==> config.mk <==
export PLATFORM = asap7
export DESIGN_NAME = raxi_rx
export DESIGN_NICKNAME = d
export VERILOG_FILES = /design/src/rtl/raxi_pkg.sv /design/src/rtl/raxi_fifo.sv /design/src/rtl/raxi_rx.sv
export SDC_FILE = /design/constraint.sdc
export NUM_CORES = 1
export LEC_CHECK = 0
export ABC_CLOCK_PERIOD_IN_PS = 690
export BUFFER_PORTS_ARGS = -buffer_cell BUFx2_ASAP7_75t_R
export CORE_MARGIN = 3
export CORE_UTILIZATION = 62
export CORNER = BC
export CTS_CLUSTER_SIZE = 30
export DETAILED_ROUTE_END_ITERATION = 10
export PLACE_DENSITY_LB_ADDON = 0.15
export SYNTH_ARGS = -nofsm -noshare
export SYNTH_HDL_FRONTEND = slang
export SYNTH_HIERARCHICAL = 1
export SYNTH_MINIMUM_KEEP_SIZE = 0
export SYNTH_SLANG_ARGS = --single-unit
==> constraint.sdc <==
# times in ps, capacitances in fF
create_clock -name clk -period 690 [get_ports clk]
set_input_delay 138 -clock clk [delete_from_list [all_inputs] [get_ports clk]]
set_output_delay 138 -clock clk [all_outputs]
set_load 5 [all_outputs]
==> src/rtl/raxi_pkg.sv <==
// raxi_pkg: shared types and constants for the rAXI stream receiver.
//   raxi_fsm_t  - framing state (idle / inside a frame)
//   RAXI_FLAGS  - number of per-beat flag bits carried through the FIFO
//                 (first, last, keep)
package raxi_pkg;

    typedef enum logic {RAXI_IDLE, RAXI_IN_FRAME} raxi_fsm_t;

    localparam int RAXI_FLAGS = 3;

endpackage

==> src/rtl/raxi_fifo.sv <==
// raxi_fifo: generic first-word-fall-through FIFO with asynchronous reset.
// Ports:
//   clk, reset      - clock, asynchronous active-high reset
//   wr_en, din      - write request and data (ignored while full)
//   rd_en, dout     - pop request (ignored while empty); dout = head entry
//   full, empty     - decoded from the registered occupancy count
// Storage is cleared on reset so dout reads as zero until written.
module raxi_fifo #(
    parameter int WIDTH = 8,
    parameter int DEPTH = 8
) (
    input  logic             clk,
    input  logic             reset,
    input  logic             wr_en,
    input  logic [WIDTH-1:0] din,
    input  logic             rd_en,
    output logic [WIDTH-1:0] dout,
    output logic             full,
    output logic             empty
);

    localparam int AW = $clog2(DEPTH);

    logic [WIDTH-1:0] mem [DEPTH];
    logic [AW-1:0]    wr_ptr, rd_ptr;
    logic [AW:0]      count;
    logic             do_wr, do_rd;

    assign full  = (count == (AW+1)'(DEPTH));
    assign empty = (count == '0);
    assign dout  = mem[rd_ptr];

    // Write is blocked while full even if a pop happens in the same cycle.
    assign do_wr = wr_en & ~full;
    assign do_rd = rd_en & ~empty;

    always_ff @(posedge clk or posedge reset) begin
        if (reset) begin
            for (int i = 0; i < DEPTH; i++) mem[i] <= '0;
            wr_ptr <= '0;
            rd_ptr <= '0;
            count  <= '0;
        end else begin
            if (do_wr) begin
                mem[wr_ptr] <= din;
                wr_ptr      <= wr_ptr + AW'(1);
            end
            if (do_rd) rd_ptr <= rd_ptr + AW'(1);
            case ({do_wr, do_rd})
                2'b10:   count <= count + (AW+1)'(1);
                2'b01:   count <= count - (AW+1)'(1);
                default: count <= count;
            endcase
        end
    end

endmodule

==> src/rtl/raxi_rx.sv <==
// raxi_rx: rAXI stream receiver. Accepts beats on s_valid & s_ready into a
// DEPTH-entry FWFT FIFO, presents them on the o_* port, and checks frame
// structure (first / last / id consistency).
// Ports:
//   clk, reset               - clock, asynchronous active-high reset
//   s_valid/s_ready, s_*     - input beat handshake and payload
//   o_valid/o_ready, o_*     - buffered output beat handshake and payload
//   err_nofirst              - pulse: beat outside a frame without first
//   err_nolast               - pulse: first seen inside an open frame
//   err_id                   - pulse: id changed inside a frame
//   frm_cnt                  - completed-frame count (wraps)
// Optional feature macro: RAXI_RX_DROP_EN - when defined, orphan beats
// (first=0 while idle) are consumed but not stored and do not count frames.
module raxi_rx
    import raxi_pkg::*;
#(
    parameter int DW    = 8,
    parameter int UW    = 8,
    parameter int IW    = 8,
    parameter int DEPTH = 8,
    parameter int CW    = 16
) (
    input  logic          clk,
    input  logic          reset,
    input  logic          s_valid,
    input  logic          s_first,
    input  logic          s_last,
    input  logic          s_keep,
    input  logic [DW-1:0] s_data,
    input  logic [UW-1:0] s_user,
    input  logic [IW-1:0] s_id,
    output logic          s_ready,
    output logic          o_valid,
    output logic          o_first,
    output logic          o_last,
    output logic          o_keep,
    output logic [DW-1:0] o_data,
    output logic [UW-1:0] o_user,
    output logic [IW-1:0] o_id,
    input  logic          o_ready,
    output logic          err_nofirst,
    output logic          err_nolast,
    output logic          err_id,
    output logic [CW-1:0] frm_cnt
);

    localparam int W = RAXI_FLAGS + IW + UW + DW;

    raxi_fsm_t     state, state_nx;
    logic [IW-1:0] id_q, id_nx;
    logic [CW-1:0] cnt_nx;
    logic          nofirst_nx, nolast_nx, id_err_nx;
    logic          full, empty, accept, store, pop;
    logic [W-1:0]  din, dout;

    assign s_ready = ~full;
    assign o_valid = ~empty;
    assign accept  = s_valid & s_ready;
    assign pop     = o_valid & o_ready;
    assign din     = {s_first, s_last, s_keep, s_id, s_user, s_data};
    assign {o_first, o_last, o_keep, o_id, o_user, o_data} = dout;

    raxi_fifo #(.WIDTH(W), .DEPTH(DEPTH)) u_fifo (
        .clk   (clk),
        .reset (reset),
        .wr_en (store),
        .din   (din),
        .rd_en (pop),
        .dout  (dout),
        .full  (full),
        .empty (empty)
    );

    always_comb begin
        state_nx   = state;
        id_nx      = id_q;
        cnt_nx     = frm_cnt;
        nofirst_nx = 1'b0;
        nolast_nx  = 1'b0;
        id_err_nx  = 1'b0;
        store      = accept;
        if (accept) begin
            case (state)
                RAXI_IDLE: begin
                    if (s_first) begin
                        id_nx    = s_id;
                        state_nx = s_last ? RAXI_IDLE : RAXI_IN_FRAME;
                        if (s_last) cnt_nx = frm_cnt + CW'(1);
                    end else begin
                        nofirst_nx = 1'b1;
`ifdef RAXI_RX_DROP_EN
                        // Orphan is swallowed: handshake completes, nothing stored.
                        store = 1'b0;
`else
                        // Orphan is treated as an implicit frame start.
                        id_nx    = s_id;
                        state_nx = s_last ? RAXI_IDLE : RAXI_IN_FRAME;
                        if (s_last) cnt_nx = frm_cnt + CW'(1);
`endif
                    end
                end
                RAXI_IN_FRAME: begin
                    id_err_nx = (s_id != id_q);
                    id_nx     = s_id;
                    // A first here restarts the frame; last still closes it.
                    nolast_nx = s_first;
                    if (s_last) begin
                        state_nx = RAXI_IDLE;
                        cnt_nx   = frm_cnt + CW'(1);
                    end
                end
                default: state_nx = RAXI_IDLE;
            endcase
        end
    end

    always_ff @(posedge clk or posedge reset) begin
        if (reset) begin
            state       <= RAXI_IDLE;
            id_q        <= '0;
            frm_cnt     <= '0;
            err_nofirst <= 1'b0;
            err_nolast  <= 1'b0;
            err_id      <= 1'b0;
        end else begin
            state       <= state_nx;
            id_q        <= id_nx;
            frm_cnt     <= cnt_nx;
            err_nofirst <= nofirst_nx;
            err_nolast  <= nolast_nx;
            err_id      <= id_err_nx;
        end
    end

endmodule

==> results of run 1 <==
## final cells by class
class	count	area, um2	area share
clock buffers	53	8.49	0.0384
flip-flops and latches	254	96.3	0.436
multi-input cells	857	84.5	0.383
repair buffers	87	6.71	0.0304
inverters	229	10.1	0.0455
well taps	130	3.79	0.0172
tie cells	254	11.1	0.0503
## power by group through the flow
| stage | Sequential [uW] | Combinational (uW) | Clock (uW) |
|---|---|---|---|
| after floorplan | 1110 | 1710 | 0 |
| after global placement | 1130 | 1880 | 0 |
| after detailed placement | 1130 | 1890 | 0 |
| after CTS | 1120 | 1900 | 511 |
| after global routing | 1130 | 1990 | 532 |
| final | 1120 | 1910 | 512 |
## Yosys cell counts, drive strengths merged
| library cell | number | area [um2] |
|---|---|---|
| AND2 | 9 | 0.787 |
| AND3 | 9 | 0.787 |
| AND4 | 3 | 0.306 |
| AO21 | 244 | 21.3 |
| AO221 | 1 | 0.146 |
| AOI21 | 1 | 0.117 |
| BUF | 107 | 9.37 |
| DFFASRHQN | 254 | 96.3 |
| FA | 1 | 0.204 |
| INV | 229 | 10.0 |
| NAND2 | 127 | 11.3 |
| NAND3 | 1 | 0.292 |
| NOR2 | 31 | 2.71 |
| NOR3 | 1 | 0.160 |
| OA21 | 253 | 25.8 |
| OA211 | 86 | 10.0 |
| OAI21 | 7 | 0.816 |
| OAI22 | 1 | 0.146 |
| OR2 | 4 | 0.350 |
| OR3 | 36 | 3.15 |
| OR4 | 8 | 0.846 |
| OR5 | 6 | 0.714 |
| TIEHI | 2 | 0.0875 |
| XNOR2 | 27 | 4.36 |
| XOR2 | 1 | 0.160 |
## sequential cells by signal, indices dropped and copies added, names as in the netlist
| signal | flops |
|---|---|
| err_id | 1 |
| err_nofirst | 1 |
| err_nolast | 1 |
| frm_cnt | 16 |
| id_q | 8 |
| state | 1 |
| u_fifo/count | 4 |
| u_fifo/mem | 216 |
| u_fifo/rd_ptr | 3 |
| u_fifo/wr_ptr | 3 |
## cells by family after synthesis
| group | Yosys count |
|---|---|
| AO/OA/AOI/OAI | 593 |
| XOR/XNOR | 28 |
| adder cells (fa/ha/maj) | 1 |
| buffers and inverters | 336 |
| flip-flops | 254 |
| other | 2 |
| AND/OR/NAND/NOR | 235 |
## worst reg2reg max path, stage by stage (launching register included)
cell and delay (ps):
DFFASRHQNx1 65, NAND3x2 20, NOR2x1 19, INVx1 16, NAND2x1 55, INVx1 60
OA211x2 101, NAND2x1 138, OA21x2 44
## worst paths after layout
check                             endpoint             from  cells after the start  slack (ps)
min                            frm_cnt[14]      frm_cnt[14]                      1          41
min reg2reg                    frm_cnt[14]      frm_cnt[14]                      1          41
max                        u_fifo/mem[145]  u_fifo/count[0]                      8         154
max in group asynchronous   u_fifo/mem[95]            reset                      3         470
max reg2reg                u_fifo/mem[145]  u_fifo/count[0]                      8         154
min in group asynchronous  u_fifo/count[3]            reset                      2         102
## stage by stage
stage / util / area [um2] / setup slack [ps] / hold WS, ps
6_report: 0.702 / 221 / 154 / 41.3
3_5_place_dp: 0.675 / 212 / 143 / 40.4
3_3_place_gp: 0.675 / 212 / 149 / 39.9
5_1_grt: 0.702 / 221 / 139 / 42.6
4_1_cts: 0.702 / 221 / 170 / 41.2
2_1_floorplan: - / 211 / 123 / 38.6
## metal layers
layer  up-vias  track usage  part of all wire
M1        5064            -                 -
M7           -            0                 0
M6           0            0                 0
M5           0       0.0135             0.021
M2        7764        0.209              0.34
M3        1124        0.185              0.50
M4          93       0.0237              0.15
==> impl_metrics.env, run 1 <==
export IMPL_slowest_stage="NAND2x1"
export IMPL_cp_arrival_ps=593
export IMPL_wl_m4_um=649
export IMPL_rsz0062_at_grt="no"
export IMPL_syn_to_final_growth_pct=10.3
export IMPL_drtPass1Iterations=4
export IMPL_first_global_vias=12715
export IMPL_finalCriticalPeriod_ps=536
export IMPL_drc=0
export IMPL_finalNetCount=1744
export IMPL_die_h_um=24.0
export IMPL_synth_seq_cells=254
export IMPL_path_cells="NAND3x2 -> NOR2x1 -> INVx1 -> NAND2x1 -> INVx1 -> OA211x2 -> NAND2x1 -> OA21x2"
export IMPL_syn_inst=1449
export IMPL_synth_simple_area_share=0.107
export IMPL_max_stage_delay_ps=122
export IMPL_clk_pin_slew_ps=13
export IMPL_internal_power_uw=2250
export IMPL_io_pins=79
export IMPL_slew_headroom=0.103
export IMPL_tritoncts="done"
export IMPL_via_per_inst=7.53
export IMPL_synth_compound_area_frac=0.292
export IMPL_ir_worst_vdd_uv=4420
export IMPL_core_area_um2=315
export IMPL_hold_violations=0
export IMPL_cp_end_kind="flop"
export IMPL_crit_path_start_kind="flop"
export IMPL_grt_overflow_total=0
export IMPL_leakage_uw=0.101
export IMPL_worstPathRequired_ps=748
export IMPL_period_share=0.777
export IMPL_finalWeightedCongestion=0.548
export IMPL_power_frac_clock=0.144
export IMPL_p_switching_uw=1290
export IMPL_yosysWarningCount=33
export IMPL_synth_xor_area_share=0.0226
export IMPL_worst_pin_slew_ps=287
export IMPL_path_buf_inv=2
export IMPL_vias=14045
export IMPL_wl_m3_mm=2.18
export IMPL_path_class="reg -> reg"
export IMPL_grt_pass1_wl_mm=6.87
export IMPL_swShare=0.364
export IMPL_root_buffer="BUFx4"
export IMPL_layoutNonFillerInstCount=1864
export IMPL_avgSynthCellArea_um2=0.138
export IMPL_wl_m2_mm=1.48
export IMPL_fillers=1659
export IMPL_grt_max_degree=136
export IMPL_postCtsSetupBuffers=0
export IMPL_postRouteAntennaNets=0
export IMPL_clockBufferDepth=3
export IMPL_combPwrFrac=0.540
export IMPL_io_buffer_count=78
export IMPL_dp_cells=1811
export IMPL_cts_max_level=1
export IMPL_worstHoldPathType="reg -> reg"
export IMPL_dp_hpwl_mm=2.66
export IMPL_synthDistinctLibCells=33
export IMPL_initial_core_util=0.637
export IMPL_die_width_um=24.0
export IMPL_synthAdderAreaFrac=0.00102
export IMPL_clock_fmax_mhz=1870
export IMPL_hold_buffers=0
export IMPL_die_area_um2=575
export IMPL_numCtsBuffers=29
export IMPL_synth_comb_area_leader="compound AO/OA/AOI/OAI gates"
export IMPL_powerDensity_mw_per_mm2=16100
export IMPL_finalPower_uw=3550
export IMPL_status="complete, no violations"
export IMPL_wl_per_cell_um=2.36
export IMPL_clock_sinks=254
export IMPL_drv_cap=0
export IMPL_wirelength_mm=4.40
export IMPL_critPathMaxFanout=56
export IMPL_grt_usage=0.0890
export IMPL_cts_resized=0
export IMPL_drtIter0Drc=384
export IMPL_final_cell_mix="DFFASRHQNx1, TIEHIx1, OA21x2"
export IMPL_power_frac_seq=0.316
export IMPL_insertion_delay_ps=75
export IMPL_row_count=65
export IMPL_finalSetupViolCount=0
export IMPL_fin_tns_setup_ps=0
export IMPL_fin_skew_ps=5.78
export IMPL_diodes=0
export IMPL_critPathTopFamily="simple AND/OR/NAND/NOR gates"
export IMPL_slew_viol_final=0
export IMPL_netlist_area_um2=200
export IMPL_drive_gt1_frac=0.304
export IMPL_synth_seq_area_share=0.481
Note: power is estimated with default switching activity, not from simulation.
==> run 2, diff against run 1 <==
--- a/config.mk
+++ b/config.mk
@@ -5,10 +5,10 @@
 export SDC_FILE = /design/constraint.sdc
 export NUM_CORES = 1
 export LEC_CHECK = 0
-export ABC_CLOCK_PERIOD_IN_PS = 690
+export ABC_CLOCK_PERIOD_IN_PS = 440
 export BUFFER_PORTS_ARGS = -buffer_cell BUFx2_ASAP7_75t_R
 export CORE_MARGIN = 3
-export CORE_UTILIZATION = 62
+export CORE_UTILIZATION = 56
 export CORNER = BC
 export CTS_CLUSTER_SIZE = 30
 export DETAILED_ROUTE_END_ITERATION = 10
==> constraint.sdc (replaced) <==
# times in ps, capacitances in fF
create_clock -name clk -period 440 [get_ports clk]
set_input_delay 88 -clock clk [delete_from_list [all_inputs] [get_ports clk]]
set_output_delay 88 -clock clk [all_outputs]
set_load 5 [all_outputs]
==> impl_metrics.env, run 2 (synthesized netlist as in run 1, its figures left out) <==
export IMPL_via_per_inst=7.63
export IMPL_clockBufferDepth=3
export IMPL_drtIter0Drc=401
export IMPL_clk_pin_slew_ps=12
export IMPL_numCtsBuffers=29
export IMPL_vias=14358
export IMPL_first_global_vias=12558
export IMPL_wl_m4_um=671
export IMPL_worstPathRequired_ps=352
export IMPL_critPathTopFamily="buffers and inverters"
export IMPL_syn_to_final_growth_pct=10.8
export IMPL_path_buf_inv=2
export IMPL_diodes=0
export IMPL_layoutNonFillerInstCount=1881
export IMPL_die_h_um=24.9
export IMPL_critPathMaxFanout=137
export IMPL_wl_m2_mm=1.64
export IMPL_die_area_um2=621
export IMPL_drive_gt1_frac=0.308
export IMPL_wl_m3_mm=2.28
export IMPL_drtPass1Iterations=5
export IMPL_cp_end_kind="output pin"
export IMPL_slew_headroom=-0.136
export IMPL_cp_arrival_ps=377
export IMPL_finalNetCount=1755
export IMPL_cts_max_level=1
export IMPL_initial_core_util=0.571
export IMPL_clock_fmax_mhz=2150
export IMPL_final_cell_mix="DFFASRHQNx1, TIEHIx1, OA21x2"
export IMPL_grt_use_m3=0.181
export IMPL_finalPower_uw=5520
export IMPL_setup_ws_ps=-24.9
export IMPL_reg_top3="u_fifo/mem x216, frm_cnt x16, id_q x8"
export IMPL_pre_cts_slack_ps=63.5
export IMPL_row_count=69
export IMPL_grt_overflow_total=0
export IMPL_path_class="reg -> out"
export IMPL_status="finished, violations left"
export IMPL_powerDensity_mw_per_mm2=24900
export IMPL_slew_viol_final=66
export IMPL_drc=0
export IMPL_finalWeightedCongestion=0.556
export IMPL_dp_hpwl_mm=2.75
export IMPL_clock_sinks=254
export IMPL_tritoncts="done"
export IMPL_fin_area_um2=222
export IMPL_core_area_um2=351
export IMPL_regMostFlops="u_fifo/mem"
export IMPL_root_buffer="BUFx4"
export IMPL_finalSetupViolCount=9
export IMPL_postCtsSetupBuffers=0
export IMPL_grt_pass1_wl_mm=7.04
export IMPL_grt_max_degree=138
export IMPL_wirelength_mm=4.69
export IMPL_crit_path_start_kind="flop"
export IMPL_path_cells="BUFx6f -> NAND2x1 -> OA211x2 -> OR3x1 -> OA21x2 -> BUFx2"
export IMPL_leakage_uw=0.102
export IMPL_grt_use_m2=0.208
export IMPL_use_m4=0.0240
export IMPL_drv_cap=0
export IMPL_worstHoldPathType="in -> async"
export IMPL_max_stage_delay_ps=45
export IMPL_dp_cells=1829
export IMPL_largest_register_ffs=216
export IMPL_io_buffer_count=78
export IMPL_io_pins=79
export IMPL_final_core_util=0.632
export IMPL_slowest_stage="DFFASRHQNx1"
export IMPL_period_share=1.06
export IMPL_ir_worst_vdd_uv=7210
export IMPL_fin_skew_ps=5.94
export IMPL_hold_buffers=0
export IMPL_insertion_delay_ps=75
export IMPL_grt_usage=0.0876
export IMPL_failed_checks="max-slew violations, negative setup slack"
export IMPL_worst_pin_slew_ps=363
export IMPL_die_width_um=24.9
export IMPL_wl_per_cell_um=2.49
export IMPL_hold_violations=0
export IMPL_finalCriticalPeriod_ps=465
export IMPL_postRouteAntennaNets=0
export IMPL_grt_busiest_layer="M2"
export IMPL_dpl_instance_area_um2=214
## run 2: cell count changes in the layout (fill, tap and decap cells not counted), moves of 2 or more
cell / delta
BUFx3: +7
BUFx12: -6
BUFx2: +3
BUFx6f: +2
## run 2: routing by layer
layer	share of wire	vias to the layer above
M1	-	5085
M2	0.35	8035
M3	0.49	1131
M4	0.14	107
M5	0.020	0
M6	0	0
M7	0	-
## run 2: metrics by stage
stage,hold slack [ps],TNS (ps)
after global placement,40.3,0
after global routing,31.0,-44.3
final,31.7,-163
after detailed placement,40.1,0
after CTS,33.4,0
after floorplan,38.6,0
## run 2: layout make-up
class                      count  area, um2
inverter                     229       10.1
timing repair buffer          98       8.37
sequential                   254       96.3
tap                          138       4.02
clock buffer                  51       7.48
tie                          254       11.1
fill                        1934        129
multi-input combinational    857       84.6
## run 2: what timing repair did
action / 4_1_cts / 5_1_grt
resized for setup: 0 / 7
endpoints found under the hold margin: 0 / 0
endpoints found under the setup margin: 0 / 19
## run 2: worst register-to-register path: cells and delay by family, from the launching register on
kind	cells	stage delay, ps
AOI/OAI and AO/OA	2	120
and+or+nand+nor	4	146
buffers and inverters	2	47
DFF	1	65
## run 2: power breakdown
group	total [uW]	internal [uW]	switching (uW)
combinational	3030	1550	1480
sequential	1760	1500	260
clock	726	419	306
total	5520	3470	2050
## run 2: final timing paths
path,startpoint,endpoint,slack [ps],cells after the start
setup reg to reg,u_fifo/count[0],u_fifo/mem[125],45,8
hold / removal,reset,u_fifo/mem[189],32,2
max in group asynchronous,reset,u_fifo/mem[69],253,3
hold reg to reg,frm_cnt[14],frm_cnt[14],41,1
min in group clk,s_data[1],u_fifo/mem[190],36,2
setup / recovery,u_fifo/rd_ptr[0],o_user[3],-25,6
==> run 3, diff against run 2 <==
--- a/config.mk
+++ b/config.mk
@@ -8,7 +8,7 @@
 export ABC_CLOCK_PERIOD_IN_PS = 440
 export BUFFER_PORTS_ARGS = -buffer_cell BUFx2_ASAP7_75t_R
 export CORE_MARGIN = 3
-export CORE_UTILIZATION = 56
+export CORE_UTILIZATION = 49
 export CORNER = BC
 export CTS_CLUSTER_SIZE = 30
 export DETAILED_ROUTE_END_ITERATION = 10
==> impl_metrics.env, run 3 (synthesized netlist as in run 1, its figures left out) <==
export IMPL_numCtsBuffers=31
export IMPL_clock_sinks=254
export IMPL_dp_hpwl_mm=2.78
export IMPL_ir_worst_vdd_uv=7230
export IMPL_worstPathRequired_ps=352
export IMPL_largest_register_ffs=216
export IMPL_worstHoldPathType="in -> reg"
export IMPL_cp_end_kind="output pin"
export IMPL_slowest_stage="DFFASRHQNx1"
export IMPL_io_pins=79
export IMPL_fillers=2139
export IMPL_tritoncts="done"
export IMPL_root_buffer="BUFx4"
export IMPL_crit_path_start_kind="flop"
export IMPL_wl_m2_mm=1.78
export IMPL_die_h_um=26.2
export IMPL_grt_pass1_wl_mm=7.14
export IMPL_fin_skew_ps=5.08
export IMPL_max_stage_delay_ps=46
export IMPL_grt_max_degree=138
export IMPL_regMostFlops="u_fifo/mem"
export IMPL_pre_cts_slack_ps=59.2
export IMPL_worst_pin_slew_ps=266
export IMPL_syn_to_final_growth_pct=11.4
export IMPL_grt_overflow_total=0
export IMPL_diodes=0
export IMPL_finalCriticalPeriod_ps=423
export IMPL_postRouteAntennaNets=0
export IMPL_vias=14198
export IMPL_drv_cap=0
export IMPL_clk_pin_slew_ps=12
export IMPL_slew_headroom=0.169
export IMPL_whs_path_depth=2
export IMPL_grt_usage=0.0811
export IMPL_drive_gt1_frac=0.309
export IMPL_wl_m3_mm=2.24
export IMPL_die_width_um=26.2
export IMPL_status="complete, no violations"
export IMPL_hold_buffers=0
export IMPL_dpl_instance_area_um2=214
export IMPL_cts_max_level=1
export IMPL_clock_fmax_mhz=2360
export IMPL_critPathTopFamily="buffers and inverters"
export IMPL_path_class="reg -> out"
export IMPL_initial_core_util=0.505
export IMPL_wl_per_cell_um=2.52
export IMPL_drtIter0Drc=330
export IMPL_leakage_uw=0.103
export IMPL_fin_tns_setup_ps=0
export IMPL_wl_m4_um=649
export IMPL_postCtsSetupBuffers=0
export IMPL_wirelength_mm=4.76
export IMPL_insertion_delay_ps=77
export IMPL_first_global_vias=12435
export IMPL_hold_violations=0
export IMPL_slew_viol_final=0
export IMPL_powerDensity_mw_per_mm2=25100
export IMPL_cts_resized=0
export IMPL_row_count=73
export IMPL_cp_arrival_ps=335
export IMPL_finalWeightedCongestion=0.558
export IMPL_drtPass1Iterations=4
export IMPL_reg_top3="u_fifo/mem x216, frm_cnt x16, id_q x8"
export IMPL_cp_depth=6
export IMPL_period_share=0.962
export IMPL_finalNetCount=1757
export IMPL_die_area_um2=687
export IMPL_finalSetupViolCount=0
export IMPL_drc=0
export IMPL_via_per_inst=7.50
export IMPL_rsz0062_at_grt="no"
export IMPL_path_buf_inv=2
export IMPL_clockBufferDepth=3
export IMPL_io_buffer_count=78
export IMPL_final_core_util=0.562
export IMPL_path_cells="BUFx6f -> NAND2x1 -> OA211x2 -> OR3x1 -> OA21x2 -> BUFx2"
export IMPL_reg2reg_depth=8
export IMPL_hold_slack_ps=33.7
export IMPL_core_area_um2=397
export IMPL_final_cell_mix="DFFASRHQNx1, TIEHIx1, OA21x2"
export IMPL_critPathMaxFanout=137
export IMPL_setup_ws_ps=16.9
export IMPL_fin_area_um2=223
run 3: cell types whose count changed in the layout (fill, tap and decap cells not counted), sizes merged:
cell  delta
BUF      +3
run 3: worst paths after layout:
path | startpoint | to | slack (ps)
setup / recovery | u_fifo/rd_ptr[0] | o_user[4] | 17
hold / removal | s_user[7] | u_fifo/mem[69] | 34
setup reg to reg | u_fifo/count[1] | u_fifo/mem[136] | 41
hold reg to reg | frm_cnt[14] | frm_cnt[14] | 42
max in group asynchronous | reset | u_fifo/mem[78] | 276
min in group asynchronous | reset | u_fifo/count[3] | 36
run 3: metal layers:
| layer | up-vias | track usage |
|---|---|---|
| M3 | 966 | 0.160 |
| M5 | 4 | 0.0128 |
| M2 | 8031 | 0.197 |
| M7 | - | 0 |
| M4 | 107 | 0.0261 |
| M1 | 5090 | - |
| M6 | 0 | 0 |
run 3: final cells by class:
cell class,count,area [um2],share of cell area
clock buffers,54,8.49,0.0380
tie cells,254,11.1,0.0498
flip-flops and latches,254,96.3,0.432
well taps,146,4.26,0.0191
repair buffers,98,8.31,0.0373
inverters,229,10.1,0.0452
multi-input cells,857,84.5,0.379
run 3: through the flow:
step | instances | total power [uW]
final | 1892 | 5590
after floorplan | 1701 | 4410
after detailed placement | 1837 | 4780
after global placement | 1837 | 4760
after global routing | 1892 | 5780
after CTS | 1891 | 5580
run 3: report_power, final:
group          total (uW)  switching, uW  internal, uW
logic                3030           1490          1550
registers            1750            249          1500
clock network         803            316           487
